## config.mk

```make
export PLATFORM = ihp-sg13g2
export DESIGN_NAME = ex_mem_pipe_flat
export DESIGN_NICKNAME = d
export VERILOG_FILES = /design/src/rtl/ex_mem_pipe_if.sv /design/src/rtl/ex_mem_pipe.sv /design/src/flat_wrapper.sv
export SDC_FILE = /design/constraint.sdc
export NUM_CORES = 1
export LEC_CHECK = 0
export BUFFER_PORTS_ARGS = -buffer_cell sg13g2_buf_4
export CAP_MARGIN = 20
export CORE_ASPECT_RATIO = 0.8
export CORE_MARGIN = 18
export CORE_UTILIZATION = 45
export CTS_BUF_LIST = sg13g2_buf_8
export DETAILED_ROUTE_END_ITERATION = 7
export PLACE_DENSITY_LB_ADDON = 0.25
export SLEW_MARGIN = 10
export SYNTH_ARGS = -nofsm -noshare
export SYNTH_HDL_FRONTEND = slang
export SYNTH_SLANG_ARGS = --single-unit
export TNS_END_PERCENT = 100
```

## constraint.sdc

```tcl
create_clock -name clk -period 0.87 [get_ports clk]
set_input_delay 0.0435 -clock clk [delete_from_list [all_inputs] [get_ports clk]]
set_output_delay 0.0435 -clock clk [all_outputs]
set_load 0.02 [all_outputs]
```

## src/rtl/ex_mem_pipe_if.sv

```systemverilog
// ex_mem_pipe_if: one EX->MEM entry bus (valid/ready handshake plus payload).
//   valid, ready         handshake
//   alu                  ALU result, also the memory address
//   store_data           rs2 value for stores
//   pc                   instruction pc
//   rd, rd_we            destination register and its write enable
//   mem_read, mem_write  load / store
//   mem_size             funct3: [1:0] log2 bytes, [2] unsigned load
// The master modport produces an entry; the slave modport consumes it.
interface ex_mem_pipe_if #(
   parameter int XLEN = 64,
   parameter int REGW = 5
);
   logic            valid;
   logic            ready;
   logic [XLEN-1:0] alu;
   logic [XLEN-1:0] store_data;
   logic [XLEN-1:0] pc;
   logic [REGW-1:0] rd;
   logic            rd_we;
   logic            mem_read;
   logic            mem_write;
   logic [2:0]      mem_size;

   modport master (
      output valid, alu, store_data, pc, rd, rd_we, mem_read, mem_write, mem_size,
      input  ready
   );

   modport slave (
      input  valid, alu, store_data, pc, rd, rd_we, mem_read, mem_write, mem_size,
      output ready
   );
endinterface

```

## src/rtl/ex_mem_pipe.sv

```systemverilog
// ex_mem_pipe: EX->MEM pipeline stage.
//   Registers the ALU result and memory-control payload coming out of execute,
//   flags misaligned memory accesses, and drives a forwarding port from its
//   output register back to execute operand selection.
// Ports:
//   clk, rst     clock; synchronous active-high reset (wins over flush)
//   flush        drops every held entry and any entry accepted this cycle
//   ex           slave side of the entry bus (from execute)
//   mem          master side of the entry bus (to MEM)
//   misaligned   memory op address not aligned to its access size
//   fwd_valid    forwarding candidate present (non-load writer of rd)
//   fwd_rd       forwarded register index
//   fwd_data     forwarded value (ALU result)
// Build option:
//   EX_MEM_SKID_EN  defined -> two entries (main + skid), in_ready driven from
//                   a register so it no longer depends on mem.ready.
//                   undefined -> single register, in_ready combinational.
module ex_mem_pipe #(
   parameter int XLEN = 64,
   parameter int REGW = 5
) (
   input  logic            clk,
   input  logic            rst,
   input  logic            flush,
   ex_mem_pipe_if.slave    ex,
   ex_mem_pipe_if.master   mem,
   output logic            misaligned,
   output logic            fwd_valid,
   output logic [REGW-1:0] fwd_rd,
   output logic [XLEN-1:0] fwd_data
);

   typedef struct packed {
      logic [XLEN-1:0] alu;
      logic [XLEN-1:0] store_data;
      logic [XLEN-1:0] pc;
      logic [REGW-1:0] rd;
      logic            rd_we;
      logic            mem_read;
      logic            mem_write;
      logic [2:0]      mem_size;
      logic            mis;
   } entry_t;

   entry_t cap;
   entry_t main_q;
   logic   main_vld;
   logic   in_fire;

   assign in_fire = ex.valid & ex.ready;

   // Entry as it will be stored. A write to x0 is dropped here so nothing
   // downstream (including forwarding) has to special-case rd == 0.
   always_comb begin
      cap            = '0;
      cap.alu        = ex.alu;
      cap.store_data = ex.store_data;
      cap.pc         = ex.pc;
      cap.rd         = ex.rd;
      cap.rd_we      = ex.rd_we & (ex.rd != '0);
      cap.mem_read   = ex.mem_read;
      cap.mem_write  = ex.mem_write;
      cap.mem_size   = ex.mem_size;
      cap.mis        = 1'b0;
      if (ex.mem_read | ex.mem_write) begin
         case (ex.mem_size[1:0])
            2'd0:    cap.mis = 1'b0;
            2'd1:    cap.mis = ex.alu[0];
            2'd2:    cap.mis = |ex.alu[1:0];
            default: cap.mis = |ex.alu[2:0];
         endcase
      end
   end

`ifdef EX_MEM_SKID_EN
   entry_t skid_q;
   logic   skid_vld;

   // Skid is only ever filled while main is stalled, so a full skid is the
   // one and only reason to refuse an entry.
   assign ex.ready = ~rst & ~skid_vld;

   always_ff @(posedge clk) begin
      if (rst) begin
         main_vld <= 1'b0;
         skid_vld <= 1'b0;
         main_q   <= '0;
         skid_q   <= '0;
      end else if (flush) begin
         main_vld <= 1'b0;
         skid_vld <= 1'b0;
      end else if (~main_vld | mem.ready) begin
         // Main is empty or leaving: the older skid entry goes first.
         if (skid_vld) begin
            main_q   <= skid_q;
            main_vld <= 1'b1;
            skid_vld <= 1'b0;
         end else if (in_fire) begin
            main_q   <= cap;
            main_vld <= 1'b1;
         end else begin
            main_vld <= 1'b0;
         end
      end else if (in_fire) begin
         skid_q   <= cap;
         skid_vld <= 1'b1;
      end
   end
`else
   logic out_fire;

   assign out_fire = main_vld & mem.ready;
   assign ex.ready = ~rst & (~main_vld | mem.ready);

   always_ff @(posedge clk) begin
      if (rst) begin
         main_vld <= 1'b0;
         main_q   <= '0;
      end else if (flush) begin
         main_vld <= 1'b0;
      end else if (in_fire) begin
         // Covers simultaneous out-fire too: the new entry replaces the old.
         main_q   <= cap;
         main_vld <= 1'b1;
      end else if (out_fire) begin
         main_vld <= 1'b0;
      end
   end
`endif

   assign mem.valid      = main_vld;
   assign mem.alu        = main_q.alu;
   assign mem.store_data = main_q.store_data;
   assign mem.pc         = main_q.pc;
   assign mem.rd         = main_q.rd;
   assign mem.rd_we      = main_q.rd_we;
   assign mem.mem_read   = main_q.mem_read;
   assign mem.mem_write  = main_q.mem_write;
   assign mem.mem_size   = main_q.mem_size;
   assign misaligned     = main_q.mis;

   // Load data does not exist until MEM, so loads never forward from here.
   assign fwd_valid = main_vld & main_q.rd_we & ~main_q.mem_read;
   assign fwd_rd    = main_q.rd;
   assign fwd_data  = main_q.alu;

endmodule
```

## src/flat_wrapper.sv

```systemverilog
// flat-port wrapper written by rule: the top's interface ports become plain ports
module ex_mem_pipe_flat 
#(
   parameter int XLEN = 64,
   parameter int REGW = 5
)
  (clk, rst, flush, misaligned, fwd_valid, fwd_rd, fwd_data, ex_valid, ex_alu, ex_store_data, ex_pc, ex_rd, ex_rd_we, ex_mem_read, ex_mem_write, ex_mem_size, ex_ready, mem_valid, mem_alu, mem_store_data, mem_pc, mem_rd, mem_rd_we, mem_mem_read, mem_mem_write, mem_mem_size, mem_ready);
  ex_mem_pipe_if #(.XLEN(XLEN), .REGW(REGW)) ex_i ();
  ex_mem_pipe_if #(.XLEN(XLEN), .REGW(REGW)) mem_i ();
  input  logic clk;
  input  logic rst;
  input  logic flush;
  output logic misaligned;
  output logic fwd_valid;
  output logic [REGW-1:0] fwd_rd;
  output logic [XLEN-1:0] fwd_data;
  input wire logic [$bits(ex_i.valid)-1:0] ex_valid;
  input wire logic [$bits(ex_i.alu)-1:0] ex_alu;
  input wire logic [$bits(ex_i.store_data)-1:0] ex_store_data;
  input wire logic [$bits(ex_i.pc)-1:0] ex_pc;
  input wire logic [$bits(ex_i.rd)-1:0] ex_rd;
  input wire logic [$bits(ex_i.rd_we)-1:0] ex_rd_we;
  input wire logic [$bits(ex_i.mem_read)-1:0] ex_mem_read;
  input wire logic [$bits(ex_i.mem_write)-1:0] ex_mem_write;
  input wire logic [$bits(ex_i.mem_size)-1:0] ex_mem_size;
  output wire logic [$bits(ex_i.ready)-1:0] ex_ready;
  output wire logic [$bits(mem_i.valid)-1:0] mem_valid;
  output wire logic [$bits(mem_i.alu)-1:0] mem_alu;
  output wire logic [$bits(mem_i.store_data)-1:0] mem_store_data;
  output wire logic [$bits(mem_i.pc)-1:0] mem_pc;
  output wire logic [$bits(mem_i.rd)-1:0] mem_rd;
  output wire logic [$bits(mem_i.rd_we)-1:0] mem_rd_we;
  output wire logic [$bits(mem_i.mem_read)-1:0] mem_mem_read;
  output wire logic [$bits(mem_i.mem_write)-1:0] mem_mem_write;
  output wire logic [$bits(mem_i.mem_size)-1:0] mem_mem_size;
  input wire logic [$bits(mem_i.ready)-1:0] mem_ready;
  assign ex_i.valid = ex_valid;
  assign ex_i.alu = ex_alu;
  assign ex_i.store_data = ex_store_data;
  assign ex_i.pc = ex_pc;
  assign ex_i.rd = ex_rd;
  assign ex_i.rd_we = ex_rd_we;
  assign ex_i.mem_read = ex_mem_read;
  assign ex_i.mem_write = ex_mem_write;
  assign ex_i.mem_size = ex_mem_size;
  assign ex_ready = ex_i.ready;
  assign mem_valid = mem_i.valid;
  assign mem_alu = mem_i.alu;
  assign mem_store_data = mem_i.store_data;
  assign mem_pc = mem_i.pc;
  assign mem_rd = mem_i.rd;
  assign mem_rd_we = mem_i.rd_we;
  assign mem_mem_read = mem_i.mem_read;
  assign mem_mem_write = mem_i.mem_write;
  assign mem_mem_size = mem_i.mem_size;
  assign mem_i.ready = mem_ready;
  ex_mem_pipe #(.XLEN(XLEN), .REGW(REGW)) u_core (.clk(clk), .rst(rst), .flush(flush), .ex(ex_i), .mem(mem_i), .misaligned(misaligned), .fwd_valid(fwd_valid), .fwd_rd(fwd_rd), .fwd_data(fwd_data));
endmodule
```

==> reports/results.ini, run 1 <==
[timing]
timing.final.hold_violations=0
max_clock_freq_ghz=0.910
rsz0062_at_grt=true
timing.final.crit_share=1.26
final.setup.tns_ns=-22.82
minimum_clock_period_ns=1.10
fin_worst_skew_ns=0.0146
final-setup-viol-count=206
max-slew-margin-rel=0.883
final_max_slew_viol_count=0
tightestPinTransition_ns=0.293
crit_path_setup_slack_layout_ns=-0.228
drv_fanout=0

[critical_path]
start_kind=register
critPathCaptureType=register
critPathMaxFanout=8
worst_r2r_path_depth=6
timing_worst_setup_path_type=reg -> reg
worst_ep_arrival_ns=1.23
timing.critical_path.required_ns=1.01

[detailed_routing]
metal4_wl_post_dr_mm=5.73
firstDrtPassIters=4
vias=10977
dr_wl_metal3_mm=27.3
post_drt_wl_per_cell_um=37.6
route.detailed.vias_per_inst=5.76
drc_errors=0
route.layer.metal2.wl_mm=38.4
ant_nets=0
detail_route.iter0.violations=840
wl_mm=71.5

[outcome]
violated_checks=negative setup slack
status=finished, violations left

[synth]
main_synth_ff_type=sg13g2_dfrbpq_1
syn-instance-count=971
post_synth_instance_area_um2=18000
count_of_different_cell_masters_after_synthesis=23
ys_seq_area_frac=0.558
post_synth.cell_area_avg_um2=18.5
ys_seq_elements=205
yosysWarnings=1

[placed_design]
dp_cells=1648
place.port_buffers=483
dpl.hpwl_mm=40.4
place_congestion=0.627

[final_layout]
drive_gt1_frac=0.599
num-fill-cells=1043
antenna_cells_inserted=0
final_core_utilization=0.856
nNetsFinal=2112
final_cell_count_no_fill=1905
final-seq-area_um2=10000
syn_to_final_growth_pct=88.7
multiInputGateArea_um2=7150

[power_and_ir_drop]
ir_drop_mv=11.5
p_per_area_nw_per_um2=658
p_leak_nw=843

[floorplanning]
core_region_area_um2=39700
initial_core_util=0.454
fp.dieW_um=260
floorplan.rows=47
floorplan.die_area_um2=55800
taps=0
io_pins=484
fp.dieH_um=215

[clock_tree]
cts_inserted_buffers=31
clock_tree_sinks=205
cts_tree=done
cts-htree-levels=2
clk_latency_ns=0.28
cts-root-to-sink-buffers=3
clk_pin_slew_worst_paths_ns=0.04
root_buffer=sg13g2_buf_8

[global_routing]
grt_overflow=0
gr-usage-all-layers=0.143
grt_max_degree=9
grt_pass1_vias=10727
grt_first_pass_wirelength_mm=90.4
grt_antenna_before_repair=0

[job]
max-cap-violations=0

[worst_hold_path]
min_path_cells=5
holdCritPathClass=in -> reg

-- per-stage QoR --
step | hold WS (ns) | worst slack (ns) | total power, mW | area, um2
2_1_floorplan | 0.140 | -0.000469 | 14.4 | 19500
3_3_place_gp | 0.206 | -0.0525 | 15.6 | 26300
3_5_place_dp | 0.208 | -0.116 | 15.6 | 26300
4_1_cts | -0.0672 | -0.0772 | 21.6 | 32100
5_1_grt | 0.113 | -0.258 | 22.8 | 34000
6_report | 0.102 | -0.228 | 22.4 | 34000
-- power breakdown --
group | switching, mW | internal [mW]
sequential | 0.194 | 13.1
clock | 2.58 | 2.88
combinational | 1.55 | 2.04
-- cell families after synthesis --
| group | after synthesis | synth area share |
|---|---|---|
| AOI/OAI and AO/OA | 207 | 0.135 |
| buffers and inverters | 138 | 0.115 |
| DFF | 205 | 0.558 |
| other | 1 | 0.000403 |
| and+or+nand+nor | 420 | 0.191 |
-- layout make-up --
class,count,area share
clock buffers,34,0.0236
flip-flops and latches,205,0.296
tie cells,205,0.0438
multi-input cells,627,0.210
repair buffers,834,0.426
-- synth_stat cells (2+ instances only) --
master,instances,share of area
sg13g2_nand2_1,306,0.12
sg13g2_dfrbpq_1,205,0.56
sg13g2_a21oi_1,103,0.052
sg13g2_a21oi_2,100,0.081
sg13g2_nand2_2,100,0.060
sg13g2_buf_1,81,0.033
sg13g2_buf_4,21,0.017
sg13g2_buf_16,18,0.045
sg13g2_buf_8,14,0.018
sg13g2_buf_2,4,0.0020
sg13g2_nor2_1,3,0.0012
sg13g2_nand2b_1,2,0.0010
sg13g2_nand3_1,2,0.0010
sg13g2_nor2b_1,2,0.0010
sg13g2_o21ai_1,2,0.0010
-- timing repair --
action / 4_1_cts / 5_1_grt
hold buffers: 204 / 1
setup buffers: 9 / 9
resized for setup: 213 / 250
pin swaps: 142 / 110
endpoints found under the hold margin: 204 / 1
endpoints found under the setup margin: 203 / 206
-- critical path: stages (launching register included) --
cell and delay [ns]:
sg13g2_dfrbpq_2 0.19, sg13g2_nand2b_1 0.06, sg13g2_and3_2 0.21, sg13g2_buf_16 0.12, sg13g2_buf_16 0.08, sg13g2_nand3_1 0.16, sg13g2_a21oi_1 0.15
-- per-layer routing --
metal,GRT usage,part of all wire,vias to the layer above
Metal1,-,-,4910
Metal5,0,0.0012,-
Metal3,0.203,0.38,622
Metal2,0.388,0.54,5439
Metal4,0.00669,0.080,6
-- placed cells by master (no fill, tap or decap), drive strengths merged --
cell         netlist  routed
a21o               1       1
a21oi            203     203
a22oi              1       1
and3               1       1
buf              138     663
dfrbpq           205     205
dlygate4sd3        0     205
nand2            406     406
nand2b             2       2
nand3              2       2
nand3b             1       1
nor2               4       4
nor2b              2       2
nor4               1       1
o21ai              2       2
or2                1       1
tiehi              1     205
-- worst paths after layout --
check / slack (ns) / to / start
worst min register to register: 0.30 / u_core.mem.pc[2] / u_core.mem.pc[2]
worst max register to register: -0.23 / u_core.mem.rd_we / u_core.mem.valid
worst min-delay path: 0.10 / u_core.mem.valid / mem_ready
worst max-delay path: -0.23 / u_core.mem.rd_we / u_core.mem.valid
-- state kept, by name, summed over array words and instances (netlist names) --
| name | flops |
|---|---|
| u_core.fwd_rd | 5 |
| u_core.mem.store_data | 64 |
| u_core.mem.rd_we | 1 |
| u_core.mem.mem_read | 1 |
| u_core.mem.pc | 64 |
| u_core.mem.mem_write | 1 |
| u_core.mem.mem_size | 3 |
| u_core.fwd_data | 64 |
| u_core.misaligned | 1 |
| u_core.mem.valid | 1 |
No activity file was read; power rests on OpenSTA's default activity.
==> run 2: changes to the inputs <==
--- a/config.mk
+++ b/config.mk
@@ -12,7 +12,7 @@
 export CORE_UTILIZATION = 45
 export CTS_BUF_LIST = sg13g2_buf_8
 export DETAILED_ROUTE_END_ITERATION = 7
-export PLACE_DENSITY_LB_ADDON = 0.25
+export PLACE_DENSITY_LB_ADDON = 0.2
 export SLEW_MARGIN = 10
 export SYNTH_ARGS = -nofsm -noshare
 export SYNTH_HDL_FRONTEND = slang
==> constraint.sdc (replaced) <==
create_clock -name clk -period 1.39 [get_ports clk]
set_input_delay 0.0695 -clock clk [delete_from_list [all_inputs] [get_ports clk]]
set_output_delay 0.0695 -clock clk [all_outputs]
set_load 0.02 [all_outputs]
==> run 2 against run 1 <==
The flow now finishes without violations. Hold slack better by 0.13 ns. Critical path depth is 3 higher. Combinational power is 53% lower. Core utilization is 11 points lower. Wire length is 26% lower. Via count is 14% lower. Cell count is 1.3% lower. Die area stayed put. Non-clock buffer count is 25 lower. Critical path type is now in -> reg. Largest cell class unchanged.
==> reports/results.ini, run 2 (same netlist as run 1, synthesis figures left out) <==
[clock_tree]
clk_latency_ns=0.27
cts-root-to-sink-buffers=3
cts-htree-levels=2
post-cts-setup-buffers=0
cts_inserted_buffers=31
clock_tree_sinks=205
root_buffer=sg13g2_buf_8
cts_tree=done
clk_pin_slew_worst_paths_ns=0.03

[job]
max-cap-violations=0

[power_and_ir_drop]
p_leak_nw=948
fin_total_pwr_mw=13.3
ir_drop_mv=11.7
p_per_area_nw_per_um2=449

[floorplanning]
io_pins=484
fp.dieW_um=260
taps=0
core_region_area_um2=39700
floorplan.rows=47
fp.dieH_um=215
initial_core_util=0.454
floorplan.die_area_um2=55800

[timing]
final_max_slew_viol_count=0
timing.final.hold_violations=0
crit_path_setup_slack_layout_ns=0.0269
drv_fanout=0
fin_worst_skew_ns=0.00688
max-slew-margin-rel=0.895
timing.final.crit_share=0.981
final.setup.tns_ns=0
minimum_clock_period_ns=1.36
hold-worst-slack_ns=0.237
max_clock_freq_ghz=0.734
tightestPinTransition_ns=0.262
rsz0062_at_grt=false
final-setup-viol-count=0

[placed_design]
dp_cells=1639
placement.setup.worst_slack_ns=0.175
place_congestion=0.607
place.port_buffers=483
dpl.hpwl_mm=39.8

[final_layout]
drive_gt1_frac=0.396
final_cell_count_no_fill=1880
layout_commonest_cell=sg13g2_buf_4
num-fill-cells=1585
final_cell_mix=485 x sg13g2_buf_4, 306 x sg13g2_nand2_1, 207 x sg13g2_dlygate4sd3_1
nNetsFinal=2087
antenna_cells_inserted=0
syn_to_final_growth_pct=64.2

[detailed_routing]
vias=9418
post_drt_wl_per_cell_um=28.2
firstDrtPassIters=5
ant_nets=0
drc_errors=0
wl_mm=53.0
detail_route.iter0.violations=456
route.detailed.vias_per_inst=5.01

[critical_path]
path_common_cell=sg13g2_dlygate4sd3_1
cp_cell_sequence=dlygate4sd3_1 -> buf_4 -> nor2_2 -> and3_2 -> buf_8 -> buf_1 -> nand2_1 -> a21oi_1 -> dlygate4sd3_1
critical_path_buf_inv_count=5
path_delay_family=buffers and inverters
critPathCaptureType=register
critical_path.slowest_cell=sg13g2_dlygate4sd3_1
start_kind=input pin
timing.critical_path.required_ns=1.54
timing_worst_setup_path_type=in -> reg
worst_ep_arrival_ns=1.51
critPathMaxStageDelay_ns=0.37
critPathMaxFanout=8

[global_routing]
grt_first_pass_wirelength_mm=79.0
grt_max_degree=9
grt_overflow=0
gr-usage-all-layers=0.123
grt_pass1_vias=10120
grt_antenna_before_repair=0

[worst_hold_path]
holdCritPathClass=in -> reg

[outcome]
status=complete, no violations

[run 2: cell count changes in the layout (fill, tap and decap cells not counted), moves of 30 or more]
cell	before	now
sg13g2_nand2_2	326	100
sg13g2_buf_8	67	37
sg13g2_a21oi_1	20	103
sg13g2_a21oi_2	183	100
sg13g2_nand2_1	80	306
sg13g2_buf_16	65	0
sg13g2_buf_1	34	94
[run 2: worst register-to-register path, stage by stage, from the launching register on]
cell,delay [ns]
sg13g2_dfrbpq_1,0.20
sg13g2_nand2b_1,0.06
sg13g2_and3_2,0.17
sg13g2_buf_8,0.09
sg13g2_buf_1,0.11
sg13g2_nand2_1,0.07
sg13g2_a21oi_1,0.06
sg13g2_dlygate4sd3_1,0.37
[run 2: per-layer routing]
layer   routed length [um]  vias to the layer above  track usage
Metal5                   5                        -            0
Metal4                1970                        2      0.00892
Metal3               21900                      233        0.181
Metal2               29200                     4347        0.321
Metal1                   -                     4836            -
[run 2: worst paths after layout]
| path | start | to | slack [ns] | depth (start not counted) |
|---|---|---|---|---|
| max reg2reg | u_core.mem.valid | u_core.mem.pc[7] | 0.13 | 7 |
| max | rst | u_core.mem.pc[7] | 0.03 | 9 |
| min reg2reg | u_core.mem.pc[36] | u_core.mem.pc[36] | 0.30 | 2 |
| min | flush | u_core.fwd_data[17] | 0.24 | 6 |
[run 2: metrics by stage]
stage	instance area (um2)	util
2_1_floorplan	19500	-
3_3_place_gp	25400	0.640
3_5_place_dp	25400	0.640
4_1_cts	29600	0.745
5_1_grt	29600	0.745
6_report	29600	0.745
[run 2: final cells by class]
| cell class | count | area, um2 | share of cell area |
|---|---|---|---|
| Clock buffer | 34 | 802 | 0.0271 |
| Tie cell | 205 | 1490 | 0.0503 |
| Sequential cell | 205 | 10000 | 0.340 |
| Timing Repair Buffer | 809 | 11400 | 0.384 |
| Multi-Input combinational cell | 627 | 5870 | 0.199 |
[run 2: timing repair]
| item | in CTS | in global routing |
|---|---|---|
| hold buffers | 207 | 0 |
| endpoints found under the setup margin | 0 | 2 |
| gates resized for setup | 0 | 2 |
| endpoints found under the hold margin | 204 | 0 |
[run 2: where the power goes]
part / internal [mW] / total, mW / switching (mW)
Clock: 1.80 / 3.29 / 1.49
Combinational: 0.953 / 1.69 / 0.738
Sequential: 8.21 / 8.30 / 0.0893
Total: 11.0 / 13.3 / 2.32
==> run 3: changes to the inputs <==
--- a/config.mk
+++ b/config.mk
@@ -13,6 +13,7 @@
 export CTS_BUF_LIST = sg13g2_buf_8
 export DETAILED_ROUTE_END_ITERATION = 7
 export PLACE_DENSITY_LB_ADDON = 0.2
+export SETUP_SLACK_MARGIN = 0.2
 export SLEW_MARGIN = 10
 export SYNTH_ARGS = -nofsm -noshare
 export SYNTH_HDL_FRONTEND = slang
==> run 3 against run 2 <==
Register-to-register slack better by 0.12 ns. Clock power about the same. Core utilization up 0.17 points. Non-clock buffer count down 1. Critical endpoint is now u_core.mem.pc[53]. Highest routed layer unchanged.
==> reports/results.ini, run 3 (same netlist as run 1, synthesis figures left out) <==
[timing]
fin_worst_skew_ns=0.00837
timing.final.crit_share=0.821
hold-worst-slack_ns=0.0921
rsz0062_at_grt=true
timing.final.hold_violations=0
final.setup.tns_ns=0
final_max_slew_viol_count=0
minimum_clock_period_ns=1.14
final-setup-viol-count=0
crit_path_setup_slack_layout_ns=0.248
max-slew-margin-rel=0.896
tightestPinTransition_ns=0.261
drv_fanout=0
max_clock_freq_ghz=0.876

[global_routing]
grt_antenna_before_repair=0
grt_pass1_vias=10099
grt_max_degree=9
gr-usage-all-layers=0.123
grt_first_pass_wirelength_mm=79.3
grt_overflow=0

[final_layout]
antenna_cells_inserted=0
layout_commonest_cell=sg13g2_buf_4
syn_to_final_growth_pct=64.6
layout.cell_area.non_filler_um2=29600
final_cell_mix=491 x sg13g2_buf_4, 306 x sg13g2_nand2_1, 206 x sg13g2_dlygate4sd3_1
drive_gt1_frac=0.411
nNetsFinal=2086

[detailed_routing]
drc_errors=0
metal4_wl_post_dr_mm=1.63
wl_mm=53.2
post_drt_wl_per_cell_um=28.3
highest-signal-layer=Metal5
vias=9352
dr_wl_metal3_mm=22.0
route.layer.metal2.wl_mm=29.6
ant_nets=0
route.detailed.vias_per_inst=4.98
detail_route.iter0.violations=464
firstDrtPassIters=5

[critical_path]
critPathMaxStageDelay_ns=0.20
timing.critical_path.required_ns=1.51
critPathMaxFanout=8
cp_cell_sequence=nand2b_1 -> and3_2 -> buf_8 -> buf_2 -> buf_4 -> nand2_1 -> a21oi_1
timing_worst_setup_path_type=reg -> reg
worstReg2RegStart=u_core.mem.valid
timing_endpoint_of_the_critical_path=u_core.mem.pc[53]
regToRegEndpoint=u_core.mem.pc[53]
timing.reg2reg.setup_slack_ns=0.25
worst_ep_arrival_ns=1.26
start_kind=register
critical_path.slowest_cell=sg13g2_dfrbpq_1
worst_r2r_path_depth=7
crit_start=u_core.mem.valid
critPathCaptureType=register

[power_and_ir_drop]
power.switching_fraction=0.174
switching_power_mw=2.32
p_leak_nw=942
clock_power_share=0.248
p_seq_frac=0.625
share_comb_of_total_power=0.128
fin_total_pwr_mw=13.3
p_per_area_nw_per_um2=449
ir_drop_mv=11.7
internal_power_mw=11.0

[job]
max-cap-violations=0

[clock_tree]
root_buffer=sg13g2_buf_8
cts-root-to-sink-buffers=3
cts_tree=done
clk_latency_ns=0.27
clk_pin_slew_worst_paths_ns=0.04
cts_inserted_buffers=31
post-cts-setup-buffers=0
clock_tree_sinks=205
cts-htree-levels=2

[outcome]
status=complete, no violations

[placed_design]
placement.setup.worst_slack_ns=0.175
dpl.hpwl_mm=39.8
placement.cell_area_um2=25400
place.port_buffers=483
place_congestion=0.607

[floorplanning]
floorplan.die_area_um2=55800
fp.dieW_um=260
floorplan.rows=47
initial_core_util=0.454
fp.dieH_um=215
taps=0
io_pins=484
core_region_area_um2=39700

[worst_hold_path]
holdCritPathClass=in -> reg

[run 3: area by class of cell]
cell class,instances,area (um2)
Clock buffer,34,802
Fill cell,1596,10000
Multi-Input combinational cell,627,5870
Sequential cell,205,10000
Tie cell,205,1490
Timing Repair Buffer,808,11400
[run 3: repair_timing]
| item | in CTS | in global routing |
|---|---|---|
| endpoints found under the setup margin | 12 | 139 |
| hold endpoints to repair | 204 | 0 |
| hold buffers | 206 | 0 |
| gates resized for setup | 2 | 35 |
| cloned | 0 | 0 |
[run 3: power groups by stage]
stage                     Sequential [mW]  Combinational [mW]  Clock [mW]
after floorplan                      8.45               0.544           0
after global routing                 8.31                1.81        3.54
after detailed placement             8.38                1.26           0
final                                8.30                1.70        3.29
after global placement               8.38                1.25           0
after CTS                            8.30                1.66        3.32
[run 3: metal layers]
layer | vias up | global-route usage
Metal1 | 4834 | -
Metal2 | 4331 | 0.322
Metal3 | 185 | 0.182
Metal4 | 2 | 0.00789
Metal5 | - | 0
[run 3: worst min-delay path by stage]
stage | start | endpoint | slack, ns | depth (start not counted)
after floorplan | ex_store_data[40] | u_core.mem.store_data[40] | 0.17 | 2
after global placement | ex_alu[22] | u_core.fwd_data[22] | 0.23 | 3
after detailed placement | ex_alu[29] | u_core.fwd_data[29] | 0.24 | 3
after CTS | rst | u_core.mem.store_data[40] | 0.08 | 3
after global routing | rst | u_core.mem.store_data[40] | 0.1 | 3
final | rst | u_core.mem.mem_size[0] | 0.09 | 3
[run 3: stage by stage]
| stage | instances | utilization |
|---|---|---|
| floorplan | 1175 | - |
| global placement | 1639 | 0.640 |
| detailed placement | 1639 | 0.640 |
| CTS | 1879 | 0.745 |
| global route | 1879 | 0.747 |
| finish | 1879 | 0.747 |
[run 3: worst max-delay path: cells and delay by family (launching register included)]
kind | cells | cell delay (ns)
AOI/OAI and AO/OA | 1 | 0.11
DFF | 1 | 0.20
buffers and inverters | 3 | 0.35
and+or+nand+nor | 3 | 0.32
